**src/rtl/fir_ctrl_pkg.sv**
```systemverilog
// Shared definitions for the multichannel FIR MAC sequencer: state encoding
// and elaboration-time sizing helpers.
package fir_ctrl_pkg;

  typedef enum logic [1:0] {
    ST_IDLE = 2'd0,
    ST_LOAD = 2'd1,
    ST_MAC  = 2'd2,
    ST_DONE = 2'd3
  } fir_state_e;

  function automatic int clog2(input int v);
    int r;
    r = 0;
    for (int i = 0; i < 31; i++) begin
      if ((1 << i) < v) r = i + 1;
    end
    return r;
  endfunction

  function automatic int max1(input int v);
    return (v < 1) ? 1 : v;
  endfunction

  // Folding pairs tap k with tap NUM_COEF-1-k, so only the lower half is walked.
  function automatic int n_taps(input int num_coef, input int symmetric);
    return (symmetric != 0) ? (num_coef + 1) / 2 : num_coef;
  endfunction

endpackage

```
**src/rtl/fir_mc_sequencer_tap_counter.sv**
```systemverilog
// Saturating up-counter with a registered terminal-count flag, so the
// flag is usable in the same cycle the counter reaches MAX.
module tap_counter
  import fir_ctrl_pkg::*;
#(
  parameter int MAX = 16,
  parameter int W   = 5
) (
  input  logic         clk,
  input  logic         rst,
  input  logic         en,
  input  logic         clr,
  output logic [W-1:0] cnt,
  output logic         last
);

  logic [W-1:0] cnt_d, cnt_q;
  logic         last_d, last_q;

  always_comb begin
    cnt_d = cnt_q;
    if (clr) begin
      cnt_d = '0;
    end else if (en && (cnt_q != W'(MAX))) begin
      cnt_d = cnt_q + W'(1);
    end
    last_d = (cnt_d == W'(MAX));
  end

  always_ff @(posedge clk) begin
    if (!rst) begin
      cnt_q  <= '0;
      last_q <= (MAX == 0);
    end else begin
      cnt_q  <= cnt_d;
      last_q <= last_d;
    end
  end

  assign cnt  = cnt_q;
  assign last = last_q;

endmodule

```
**src/rtl/fir_mc_sequencer.sv**
```systemverilog
// Multichannel single-MAC FIR controller: accepts tagged samples, walks the
// taps, steers the shared accumulator and loads the per-channel result reg.
module fir_mc_sequencer
  import fir_ctrl_pkg::*;
#(
  parameter int NUM_COEF  = 17,
  parameter int NUM_CH    = 2,
  parameter int SYMMETRIC = 0,
  localparam int AW = clog2(NUM_COEF),
  localparam int CW = max1(clog2(NUM_CH))
) (
  input  logic              clk,
  input  logic              rst,
  input  logic              val_in,
  input  logic [CW-1:0]     ch_in,
  input  logic              clr_ovr,
  output logic              in_ready,
  output logic              we_dline,
  output logic [CW-1:0]     ch_sel,
  output logic [AW-1:0]     addr,
  output logic [AW-1:0]     addr_b,
  output logic              mid_tap,
  output logic              rst_Acc,
  output logic              ce_Acc,
  output logic [NUM_CH-1:0] ce_Reg,
  output logic              val_out,
  output logic [CW-1:0]     ch_out,
  output logic              ovr
);

  localparam int            N_TAPS = n_taps(NUM_COEF, SYMMETRIC);
  localparam bit            MID_EN = (SYMMETRIC != 0) && ((NUM_COEF % 2) == 1);
  localparam logic [AW-1:0] MID    = AW'((NUM_COEF - 1) / 2);

  fir_state_e    state_d, state_q;
  logic [CW-1:0] ch_sel_d, ch_sel_q;
  logic          ovr_d, ovr_q;
  logic [AW-1:0] cnt;
  logic          last;
  logic          accept;
  logic          ch_ok;

  // Counter holds the MAC cycle index; cleared everywhere outside MAC.
  tap_counter #(
    .MAX (N_TAPS - 1),
    .W   (AW)
  ) u_tap_counter (
    .clk  (clk),
    .rst  (rst),
    .en   (state_q == ST_MAC),
    .clr  (state_q != ST_MAC),
    .cnt  (cnt),
    .last (last)
  );

  assign ch_ok = (32'(ch_in) < NUM_CH);

  always_comb begin
    state_d  = state_q;
    ch_sel_d = ch_sel_q;
    ovr_d    = ovr_q;
    in_ready = 1'b0;
    rst_Acc  = 1'b0;
    ce_Acc   = 1'b0;
    ce_Reg   = '0;
    val_out  = 1'b0;
    ch_out   = '0;
    addr     = '0;

    case (state_q)
      ST_IDLE: begin
        in_ready = 1'b1;
        rst_Acc  = 1'b1;
      end
      ST_LOAD: begin
        rst_Acc = 1'b1;
        state_d = ST_MAC;
      end
      ST_MAC: begin
        ce_Acc = 1'b1;
        // Issue the next tap one cycle ahead; hold the final tap on the last cycle.
        addr   = last ? cnt : cnt + AW'(1);
        if (last) state_d = ST_DONE;
      end
      ST_DONE: begin
        in_ready = 1'b1;
        rst_Acc  = 1'b1;
        val_out  = 1'b1;
        ch_out   = ch_sel_q;
        ce_Reg   = NUM_CH'(1) << ch_sel_q;
        state_d  = ST_IDLE;
      end
      default: state_d = ST_IDLE;
    endcase

    accept   = val_in && in_ready;
    we_dline = accept;
    if (accept) begin
      state_d  = ST_LOAD;
      ch_sel_d = ch_ok ? ch_in : '0;
    end

    if (val_in && !in_ready) ovr_d = 1'b1;
    else if (clr_ovr)        ovr_d = 1'b0;
  end

  always_ff @(posedge clk) begin
    if (!rst) begin
      state_q  <= ST_IDLE;
      ch_sel_q <= '0;
      ovr_q    <= 1'b0;
    end else begin
      state_q  <= state_d;
      ch_sel_q <= ch_sel_d;
      ovr_q    <= ovr_d;
    end
  end

  assign ch_sel  = ch_sel_q;
  assign ovr     = ovr_q;
  assign addr_b  = (SYMMETRIC != 0) ? AW'(NUM_COEF - 1) - addr : '0;
  assign mid_tap = MID_EN && (addr == MID);

endmodule

```
**config.mk**
```make
export PLATFORM = asap7
export DESIGN_NAME = fir_mc_sequencer
export DESIGN_NICKNAME = d
export VERILOG_FILES = /design/src/rtl/fir_ctrl_pkg.sv /design/src/rtl/fir_mc_sequencer_tap_counter.sv /design/src/rtl/fir_mc_sequencer.sv
export SDC_FILE = /design/constraint.sdc
export NUM_CORES = 1
export LEC_CHECK = 0
export BUFFER_PORTS_ARGS = -buffer_cell BUFx2_ASAP7_75t_R
export CORE_MARGIN = 1.2
export CORE_UTILIZATION = 48
export CORNER = TC
export CTS_CLUSTER_SIZE = 12
export DETAILED_ROUTE_END_ITERATION = 7
export PLACE_DENSITY_LB_ADDON = 0.1
export SLEW_MARGIN = 10
export SYNTH_ARGS = -nofsm -noshare
export SYNTH_HDL_FRONTEND = slang
export SYNTH_SLANG_ARGS = --single-unit
```
**constraint.sdc**
```tcl
# times in ps, capacitances in fF
create_clock -name clk -period 250 [get_ports clk]
set_input_delay 50 -clock clk [delete_from_list [all_inputs] [get_ports clk]]
set_output_delay 50 -clock clk [all_outputs]
set_load 0.5 [all_outputs]
```
* Yosys cells after proc, flatten, opt, wreduce, memory -nomap -nowiden
Cells that the tools add are included.
Storage, ports and cells: logic and storage cells 45, register bits after elaboration 10, input bits 5, output and inout port bits 21
Cells by class: equal/unequal tests 8, muxes and demuxes 15, shifts and indexed selects 1, add/subtract/negate cells 1, reduce and logical (&&, ||, !) cells 13, bitwise logic cells 1
Operator list (count):
- 5-bit 2-to-1 mux | 4
- 1-bit 2-to-1 mux | 8
- 2-bit one-hot mux with 3 select lines | 1
- 5-bit by 1-bit adder with 5-bit output (second input constant) | 1
- 5-bit equality test (second input constant) | 1
- 5-bit inequality test (second input constant) | 1
- 2-bit equality test (second input constant) | 2
- 2-bit 2-to-1 mux | 2
- 2-bit inequality test (second input constant) | 2
- 2-bit AND reduction | 2
- 4-bit nonzero test | 1
- 2-bit OR reduction | 2
- 1-bit logical AND | 3
- 3-bit inequality test (second input constant) | 1
- 3-bit nonzero test | 1
- 3-bit OR reduction | 1
- 2-bit by 1-bit equality test with 1-bit output (second input constant) | 1
- 2-bit logical NOT | 1
- 2-bit nonzero test | 1
- 1-bit by 1-bit left shift with 2-bit output (first input constant) | 1
- 1-bit logical NOT | 1
- 1-bit NOT | 1

* Depth between registers and ports, before layout
Gate-level depths: netlist of run 1.
depth after elaboration 6, gate-level depth with buffers 4, gate-level depth less buffers 4

* Modules after synthesis
From an unflattened synthesis of run 1, not the netlist that was laid out.
Unflattened totals: cells, all modules 79, area total of the unflattened synthesis 9.127 µm²
By module, submodules not included:
- fir_mc_sequencer | seq. area each 1.166 µm², cells an instance 48, instances 1, area an instance 5.234 µm²
- tap_counter | seq. area each 1.750 µm², cells an instance 31, instances 1, area an instance 3.893 µm²

* Worst setup path before layout of run 1
OpenSTA, ideal clock, no wires.
path kind reg-to-output, start register u_tap_counter.cnt_q[1] (netlist: u_tap_counter.cnt[1]), end output addr[4], setup slack 25.8 ps, data arrival time 174.2 ps, required time 200.0 ps, buffers on the path 1, stages on the path, launching flop included 5, cell sequence DFFHQNx1 BUFx6f OR4x2 OR3x1 AND3x2
Between the ends: word-level cells in the longest chain between the ends 3
Ends and longest elaborated chain:
- from (decl) | RTL line fir_mc_sequencer_tap_counter.sv:17 | logic [W-1:0] cnt_d, cnt_q;
- from (signal assigned) | RTL line fir_mc_sequencer_tap_counter.sv:35 | cnt_q <= cnt_d;
- 5-bit by 1-bit adder with 5-bit output | RTL line fir_mc_sequencer.sv:82 | addr = last ? cnt : cnt + AW'(1);
- 5-bit 2-to-1 mux | RTL line fir_mc_sequencer.sv:82
- 5-bit 2-to-1 mux | RTL line fir_mc_sequencer.sv:70 | case (state_q)
- to (decl) | RTL line fir_mc_sequencer.sv:20 | output logic [AW-1:0] addr,
Every way passes these cells.

* Worst setup path in the final report of run 1
start register u_tap_counter.cnt_q[1] (netlist: u_tap_counter.cnt[1]), end output addr[3]
The elaborated chain is that of the path after synthesis.

==> results of run 1 <==
==> per-stage QoR <==
step                utilization [%]  cell area [um2]  cells  hold slack (ps)
detailed placement             62.2             10.6    123             68.4
CTS                            68.9             11.8    135             34.6
finish                         72.0             12.3    139             34.6
global placement               62.2             10.6    123             68.1
global route                   72.0             12.3    139             34.4
floorplan                         -             8.95     81             61.5
==> cell usage in the layout, fill, tap and decap left out <==
cell	n
OA211x2	5
OR3x1	3
AO21x1	2
AND2x2	4
XOR2x2	1
BUFx3	22
XNOR2x2	2
DFFHQNx1	10
NAND2x1	3
BUFx2	14
OR2x2	1
TIELOx1	6
AND3x1	4
INVx2	2
AND5x1	1
OR4x2	1
OA21x2	1
OAI22x1	1
OR4x1	1
INVx1	11
NOR2x1	4
OAI21x1	3
AND3x2	1
AND4x1	3
BUFx6f	3
==> Yosys cell counts (2+ instances only) <==
master     n  area [um2]
OR3x1      3       0.262
AO21x1     2       0.175
OA211x2    5       0.583
OAI21x1    3       0.350
DFFHQNx1  10        2.92
AND4x1     3       0.306
AND2x2     4       0.350
BUFx2      9       0.656
AND3x1     4       0.350
INVx1     12       0.525
NAND2x1    3       0.262
BUFx6f     2       0.292
NOR2x1     4       0.350
XNOR2x2    2       0.321
==> area by class of cell <==
| class | instances | share of cell area [%] |
|---|---|---|
| multi-input combinational | 41 | 34.6 |
| sequential | 10 | 23.8 |
| tie | 6 | 2.14 |
| inverter | 13 | 4.87 |
| clock buffer | 3 | 1.78 |
| tap | 30 | 7.13 |
| timing repair buffer | 36 | 25.8 |
==> timing repair <==
action / in CTS / in global routing
cloned: 0 / 0
hold buffers: 0 / 0
endpoints found under the setup margin: 6 / 9
setup buffers: 9 / 4
pin swaps: 6 / 4
gates resized for setup: 7 / 6
==> kinds of logic (layout without fill, tap and decap cells) <==
logic type             after synthesis  after routing
AND/OR/NAND/NOR                     26             26
XOR/XNOR                             3              3
flip-flops                          10             10
other                                1              6
buffers and inverters               24             52
AO/OA/AOI/OAI                       12             12
==> routing by layer <==
| metal | wire (um) | vias to the layer above | track usage (%) |
|---|---|---|---|
| M2 | 66 | 348 | 10.4 |
| M6 | 0 | 0 | 0 |
| M3 | 70 | 46 | 8.79 |
| M7 | 0 | - | 0 |
| M4 | 19 | 14 | 2.04 |
| M1 | - | 302 | - |
| M5 | 14 | 0 | 4.29 |
==> worst max-delay path, delay by kind of cell, from the launching register on <==
| kind | cells | cell delay (ps) |
|---|---|---|
| buf+inv | 2 | 43 |
| flops | 1 | 55 |
| simple gates | 1 | 41 |
| compound gates | 2 | 43 |
==> flip-flops by register name (all words and copies together) (netlist names) <==
name and cells:
u_tap_counter.cnt 5, ovr 1, u_tap_counter.last 1, state_q 2, ch_sel 1
==> power breakdown <==
| part | internal [mW] | switching (mW) |
|---|---|---|
| Sequential | 0.0508 | 0.00188 |
| Combinational | 0.0190 | 0.0125 |
| Clock | 0.0124 | 0.0157 |
| Total | 0.0822 | 0.0300 |
==> worst paths after layout <==
| kind | cells past startpoint | endpoint | slack, ps |
|---|---|---|---|
| setup / recovery | 5 | addr[3] | -22 |
| hold / removal | 3 | ovr$_SDFFE_PN0P_ | 35 |
| setup reg to reg | 5 | u_tap_counter.cnt[3]$_SDFF_PN0_ | 49 |
| hold reg to reg | 2 | ovr$_SDFFE_PN0P_ | 69 |
==> results.json, run 1 <==
{
  "grt_pass1_vias": 672,
  "dp_hpwl_um": 129,
  "overflow": 0,
  "crit_fanout": 5,
  "synth_xor_area_share_pct": 5.51,
  "hold_viol": 0,
  "grt_max_degree": 13,
  "synth_compound_area_share_pct": 15.5,
  "slew_headroom_pct": 85.2,
  "rsz0062_at_grt": "yes",
  "worst_slew_pin_slew_ps": 47.5,
  "cts_buffers": 3,
  "num_antenna_cells": 0,
  "vias": 710,
  "grt_pass1_wl_um": 276,
  "ys_ff_latch": 10,
  "ir_drop_mv": 1.87,
  "wl_per_cell_um": 1.23,
  "async_flop_share_pct": 0,
  "synth_cell_types": 24,
  "syn_avg_cell_area_um2": 0.115,
  "required_ps": 200,
  "cp-start-kind": "flip-flop",
  "yosysWarnings": 1,
  "tritoncts": "done",
  "area_growth_pct": 40.6,
  "core_um2": 17.1,
  "drive_gt1_share_pct": 52.3,
  "startpoint": "u_tap_counter.cnt[1]$_SDFF_PN0_",
  "synth_fa_ha_area_share_pct": 0,
  "period_minus_slack_ps": 272,
  "clock_sinks": 10,
  "start_util_pct": 51.2,
  "die_area_um2": 44.4,
  "track_usage_pct": 5.13,
  "ctsHtreeMaxLevel": 1,
  "synth_seq_area_share_pct": 33.4,
  "pre_cts_ws_ps": 16.6,
  "seqCellArea_um2": 2.92,
  "fmax_mhz": 3680,
  "crit_arrival_ps": 222,
  "fin_setup_tns_ps": -81.2,
  "power.leakage_nw": 13.7,
  "io_pins": 26,
  "dieHeight_um": 6.67,
  "first_iter_violations": 8,
  "min_path_type": "in2reg",
  "maxSlewViolCount": 0,
  "synth_simple_gate_area_share_pct": 27.5,
  "post-route-period-util_pct": 109,
  "ant_nets": 0,
  "p_total_mw": 0.112,
  "clock_path_buffers": 2,
  "status": "finished with violations",
  "crit_path_frequent_cell": "BUFx3",
  "regToRegStartpoint": "u_tap_counter.cnt[1]$_SDFF_PN0_",
  "clock-root-buffer": "BUFx2",
  "worstPathCellList": "BUFx3, OR3x1, OAI21x1, OA211x2, BUFx3",
  "max_stage_delay_ps": 55,
  "port_buffers": 19,
  "syn_inst": 76,
  "max_cap_violations": 0,
  "routed_via_density": 5.11,
  "multi_input_area_um2": 4.24,
  "num_rows": 15,
  "clock_latency_ps": 39,
  "gp_congestion": 0.460,
  "power_density_nw_per_um2": 9140,
  "synth_comb_area_leader": "simple AND/OR/NAND/NOR gates",
  "slowest_stage": "DFFHQNx1",
  "ys.flop_type": "DFFHQNx1",
  "die_x_um": 6.67,
  "finalWorstSetupSlack_ps": -22.0,
  "layout.nets": 116,
  "drt-total-wl_um": 171,
  "skew_ps": 2.00,
  "worstSetupPathType": "reg2out",
  "drt_first_pass_iters": 3,
  "critPathCaptureType": "output port",
  "setup_viol_count_final": 6,
  "fillCellCount": 109,
  "synth.cell_area_um2": 8.73,
  "path_clk_slew_ps": 19,
  "worstHoldStart": "clr_ovr",
  "violations": "negative setup slack",
  "drc_errors": 0
}
(Power assumes the default switching activity.)
==> run 2, diff against run 1 <==
Settings changed: SLEW_MARGIN 10 to unset.
Clock period 250 ps to 260 ps, I/O delays scaled along.
==> run 2 against run 1 <==
The flow still finishes with violations (negative setup slack). Largest power group unchanged. Sequential power down 4.0%. Critical path type unchanged. Flip-flop and latch count is the same. Final cell count unchanged. Clock skew increased by 0.70 ps. Power is 4.6% higher. Worst hold slack worse by 0.41 ps.
==> results.json, run 2 (synthesis gave the netlist of run 1 again) <==
{
  "fin_setup_tns_ps": -58.6,
  "worst_slew_pin_slew_ps": 47.5,
  "vias": 723,
  "layout.nets": 115,
  "clock_path_buffers": 2,
  "clock_latency_ps": 41,
  "skew_ps": 2.70,
  "worstSetupPathType": "reg2out",
  "max_cap_violations": 0,
  "num_antenna_cells": 0,
  "routed_via_density": 5.20,
  "path_clk_slew_ps": 22,
  "post-route-period-util_pct": 108,
  "drive_gt1_share_pct": 53.2,
  "final_util_pct": 72.3,
  "drc_errors": 0,
  "grt_pass1_vias": 710,
  "core_um2": 17.1,
  "drt_first_pass_iters": 2,
  "fillCellCount": 107,
  "num_rows": 15,
  "area_growth_pct": 41.2,
  "slew_headroom_pct": 85.2,
  "largest_register_ffs": 5,
  "die_x_um": 6.67,
  "track_usage_pct": 5.47,
  "start_util_pct": 51.2,
  "violations": "negative setup slack",
  "layout_common_cells": "20 x BUFx3, 16 x BUFx2, 11 x INVx1",
  "io_pins": 26,
  "crit_fanout": 4,
  "period_minus_slack_ps": 280,
  "pwr-share-seq_pct": 43.1,
  "seqCellArea_um2": 2.92,
  "stdcell_count": 139,
  "wl_per_cell_um": 1.32,
  "min_path_cells": 3,
  "status": "finished with violations",
  "critPathCaptureType": "output port",
  "p_sw_share_pct": 26.9,
  "dieHeight_um": 6.67,
  "first_iter_violations": 9,
  "grt_max_degree": 13,
  "required_ps": 208,
  "ir_drop_mv": 2.61,
  "place_inst": 122,
  "port_buffers": 19,
  "power.net_switching_mw": 0.0316,
  "mostFrequentLayoutCell": "BUFx3",
  "grt_pass1_wl_um": 294,
  "power_density_nw_per_um2": 9510,
  "tritoncts": "done",
  "cp-start-kind": "flip-flop",
  "dp_hpwl_um": 123,
  "overflow": 0,
  "fin_hold_ws_ps": 34.2,
  "finalWorstSetupSlack_ps": -20.4,
  "hold_viol": 0,
  "fmax_mhz": 3570,
  "multi_input_area_um2": 4.36,
  "maxSlewViolCount": 0,
  "cts_buffers": 3,
  "die_area_um2": 44.4,
  "power_frac_comb_pct": 26.4,
  "gp_congestion": 0.461,
  "drt-total-wl_um": 184,
  "crit_arrival_ps": 228,
  "clock_sinks": 10,
  "setup_viol_count_final": 4,
  "cellInternalPower_mw": 0.0857,
  "rsz0062_at_grt": "yes",
  "power.leakage_nw": 13.5,
  "pre_cts_ws_ps": 22.5,
  "reg2reg_depth": 5,
  "ctsHtreeMaxLevel": 1,
  "p_clk_share_pct": 30.5,
  "clock-root-buffer": "BUFx2",
  "min_path_type": "in2reg",
  "ant_nets": 0
}
-- run 2: changes by cell type in the layout (fill, tap and decap cells not counted) --
cell     change
BUFx3        -2
AND2x4       +1
BUFx4f       +1
BUFx2        +2
NAND2x2      +1
NAND2x1      -1
AND2x2       -1
BUFx6f       -1
-- run 2: per-stage QoR --
| step | power (mW) | instance area [um2] |
|---|---|---|
| final | 0.117 | 12.3 |
| after detailed placement | 0.0731 | 10.5 |
| after CTS | 0.111 | 11.9 |
| after global routing | 0.121 | 12.3 |
| after floorplan | 0.0683 | 8.95 |
| after global placement | 0.0730 | 10.5 |
-- run 2: metal layers --
metal	vias up	global-route usage [%]	wire length, um
M1	301	-	-
M2	364	11.2	73
M3	42	9.31	77
M4	16	2.62	20
M5	0	4.09	13
M6	0	0	0
M7	-	0	0
-- run 2: worst max-delay path: stages, from the launching register on --
cell      delay (ps)
DFFHQNx1          59
BUFx3             27
OR3x1             41
OAI21x1           16
OA211x2           29
BUFx3             16
-- run 2: worst paths after layout --
check / slack (ps) / start / endpoint
setup / recovery: -20 / u_tap_counter.cnt[1]$_SDFF_PN0_ / addr[3]
hold reg to reg: 68 / ovr$_SDFFE_PN0P_ / ovr$_SDFFE_PN0P_
hold / removal: 34 / clr_ovr / ovr$_SDFFE_PN0P_
setup reg to reg: 58 / u_tap_counter.cnt[1]$_SDFF_PN0_ / u_tap_counter.cnt[3]$_SDFF_PN0_
-- run 2: cell type report --
cell class,count,share of cell area (%)
timing repair buffer,35,24.2
clock buffer,4,2.72
tie,6,2.13
multi-input combinational,41,35.3
sequential,10,23.6
tap,30,7.09
inverter,13,4.85
-- run 2: repair_timing --
| item | 4_1_cts | 5_1_grt |
|---|---|---|
| setup endpoints to repair | 5 | 7 |
| gates resized for setup | 6 | 6 |
| hold buffers | 0 | 0 |
| setup buffers | 10 | 4 |
| endpoints found under the hold margin | 0 | 0 |
| pin swaps | 5 | 5 |
| gates cloned | 0 | 0 |
-- run 2: power by group through the flow --
stage               clock network (mW)  logic [mW]  registers (mW)
global placement                     0      0.0201          0.0529
floorplan                            0      0.0157          0.0526
CTS                             0.0352      0.0252          0.0505
finish                          0.0358      0.0310          0.0506
global route                    0.0375      0.0327          0.0507
detailed placement                   0      0.0202          0.0530
==> run 3, diff against run 2 <==
Settings changed: BUFFER_PORTS_ARGS -buffer_cell BUFx2_ASAP7_75t_R to unset, CORE_AREA set to 1.2 1.2 5.3 5.5, CORE_MARGIN 1.2 to unset, CORE_UTILIZATION 48 to unset, DIE_AREA set to 0 0 6.5 6.7, DONT_BUFFER_PORTS set to 1.
==> run 3 against run 2 <==
The flow now finishes without violations. Via count is 12% lower. Die area is 2.0% lower. Clock-buffer cell count stayed put. Highest routed layer unchanged.
==> results.json, run 3 (synthesis gave the netlist of run 1 again) <==
{
  "path_clk_slew_ps": 20,
  "m3_length_um": 69,
  "grt_pass1_wl_um": 256,
  "largest_register_ffs": 5,
  "status": "completed",
  "pwr-share-seq_pct": 49.6,
  "fin_hold_ws_ps": 9.86,
  "mostFrequentLayoutCell": "INVx1",
  "cts_hold_buf": 0,
  "reg2reg_depth": 4,
  "hold_viol": 0,
  "critPathCaptureType": "output port",
  "worstHoldEndpoint": "u_tap_counter.cnt[1]$_SDFF_PN0_",
  "p_sw_share_pct": 25.5,
  "die_area_um2": 43.6,
  "worstSetupPathType": "reg2out",
  "ctsResizeCount": 0,
  "rr_endpoint": "u_tap_counter.cnt[4]$_SDFF_PN0_",
  "dp_hpwl_um": 120,
  "fmax_mhz": 3860,
  "ctsHtreeMaxLevel": 1,
  "core_um2": 16.4,
  "num_rows": 15,
  "die_x_um": 6.50,
  "drt_first_pass_iters": 2,
  "wl_m4_um": 15,
  "dieHeight_um": 6.70,
  "ant_nets": 0,
  "overflow": 0,
  "routed_via_density": 5.57,
  "vias": 635,
  "cp-start-kind": "flip-flop",
  "regToRegSetupSlack_ps": 63,
  "fin_setup_tns_ps": 0,
  "drive_gt1_share_pct": 36.9,
  "skew_ps": 2.18,
  "track_usage_pct": 4.77,
  "port_buffers": 0,
  "drt-total-wl_um": 161,
  "slew_headroom_pct": 82.1,
  "max_cap_violations": 0,
  "min_path_type": "in2reg",
  "crit_arrival_ps": 207,
  "worst_slew_pin_slew_ps": 57.2,
  "power_frac_comb_pct": 16.6,
  "cellInternalPower_mw": 0.0760,
  "power_density_nw_per_um2": 10100,
  "period_minus_slack_ps": 259,
  "drc_errors": 0,
  "ir_drop_mv": 2.52,
  "clock_path_buffers": 2,
  "clock-root-buffer": "BUFx2",
  "setup_viol_count_final": 0,
  "required_ps": 208,
  "post-route-period-util_pct": 99.7,
  "power.net_switching_mw": 0.0260,
  "crit_fanout": 5,
  "power.leakage_nw": 9.62,
  "num_antenna_cells": 0,
  "tritoncts": "done",
  "layout_common_cells": "12 x INVx1, 10 x DFFHQNx1, 10 x BUFx3",
  "first_iter_violations": 14,
  "io_pins": 26,
  "p_clk_share_pct": 33.7,
  "final_util_pct": 61.5,
  "cts_buffers": 3,
  "grt_pass1_vias": 586,
  "drt-m2-wl_um": 62,
  "min_path_cells": 1,
  "clock_latency_ps": 39,
  "area_growth_pct": 15.5,
  "rsz0062_at_grt": "yes",
  "layout.nets": 90,
  "worstHoldStart": "rst",
  "maxSlewViolCount": 0,
  "clock_sinks": 10,
  "regToRegStartpoint": "u_tap_counter.cnt[2]$_SDFF_PN0_",
  "grt_max_degree": 13,
  "wl_per_cell_um": 1.41,
  "start_util_pct": 53.2,
  "p_total_mw": 0.102,
  "gp_congestion": 0.485
}
==> run 3: how the worst max path moves through the flow <==
stage,endpoint,depth (start not counted),startpoint
floorplan,addr[4],4,u_tap_counter.cnt[1]$_SDFF_PN0_
global placement,addr[4],3,u_tap_counter.cnt[1]$_SDFF_PN0_
detailed placement,addr[4],3,u_tap_counter.cnt[1]$_SDFF_PN0_
CTS,addr[4],3,u_tap_counter.cnt[2]$_SDFF_PN0_
global route,addr[4],3,u_tap_counter.cnt[2]$_SDFF_PN0_
finish,addr[4],3,u_tap_counter.cnt[2]$_SDFF_PN0_
==> run 3: through the flow <==
stage / area [um2] / std cells / worst slack (ps)
floorplan: 8.95 / 81 / 33.8
global placement: 9.14 / 103 / 40.6
detailed placement: 9.14 / 103 / 38.7
CTS: 9.83 / 111 / -0.575
global route: 10.1 / 114 / -6.20
finish: 10.1 / 114 / 0.678
==> run 3: layout make-up <==
type,count,area [um2]
timing repair buffer,10,0.875
inverter,13,0.583
fill,103,6.31
clock buffer,4,0.335
tap,30,0.875
sequential,10,2.92
tie,6,0.262
multi-input combinational,41,4.24
==> run 3: power by group through the flow <==
stage	Sequential [mW]	Clock, mW	Combinational (mW)
after floorplan	0.0526	0	0.0157
after global placement	0.0528	0	0.0140
after detailed placement	0.0529	0	0.0140
after CTS	0.0507	0.0346	0.0166
after global routing	0.0508	0.0361	0.0183
final	0.0506	0.0344	0.0170
==> run 3: repair_timing <==
action                     4_1_cts  5_1_grt
pin swaps                        3        4
hold endpoints to repair         0        0
setup endpoints to repair        3        3
setup buffers                    4        3
==> run 3: routing by layer <==
metal	GRT usage (%)	part of all wire, %
M5	3.40	8.1
M7	0	0
M3	8.08	43
M6	0	0
M4	2.13	9.3
M2	10.1	39
==> run 3: worst max-delay path, cell delays in order (launching register included) <==
cell and delay (ps):
DFFHQNx1 62, OR4x2 57, OR3x1 31, AND3x2 18
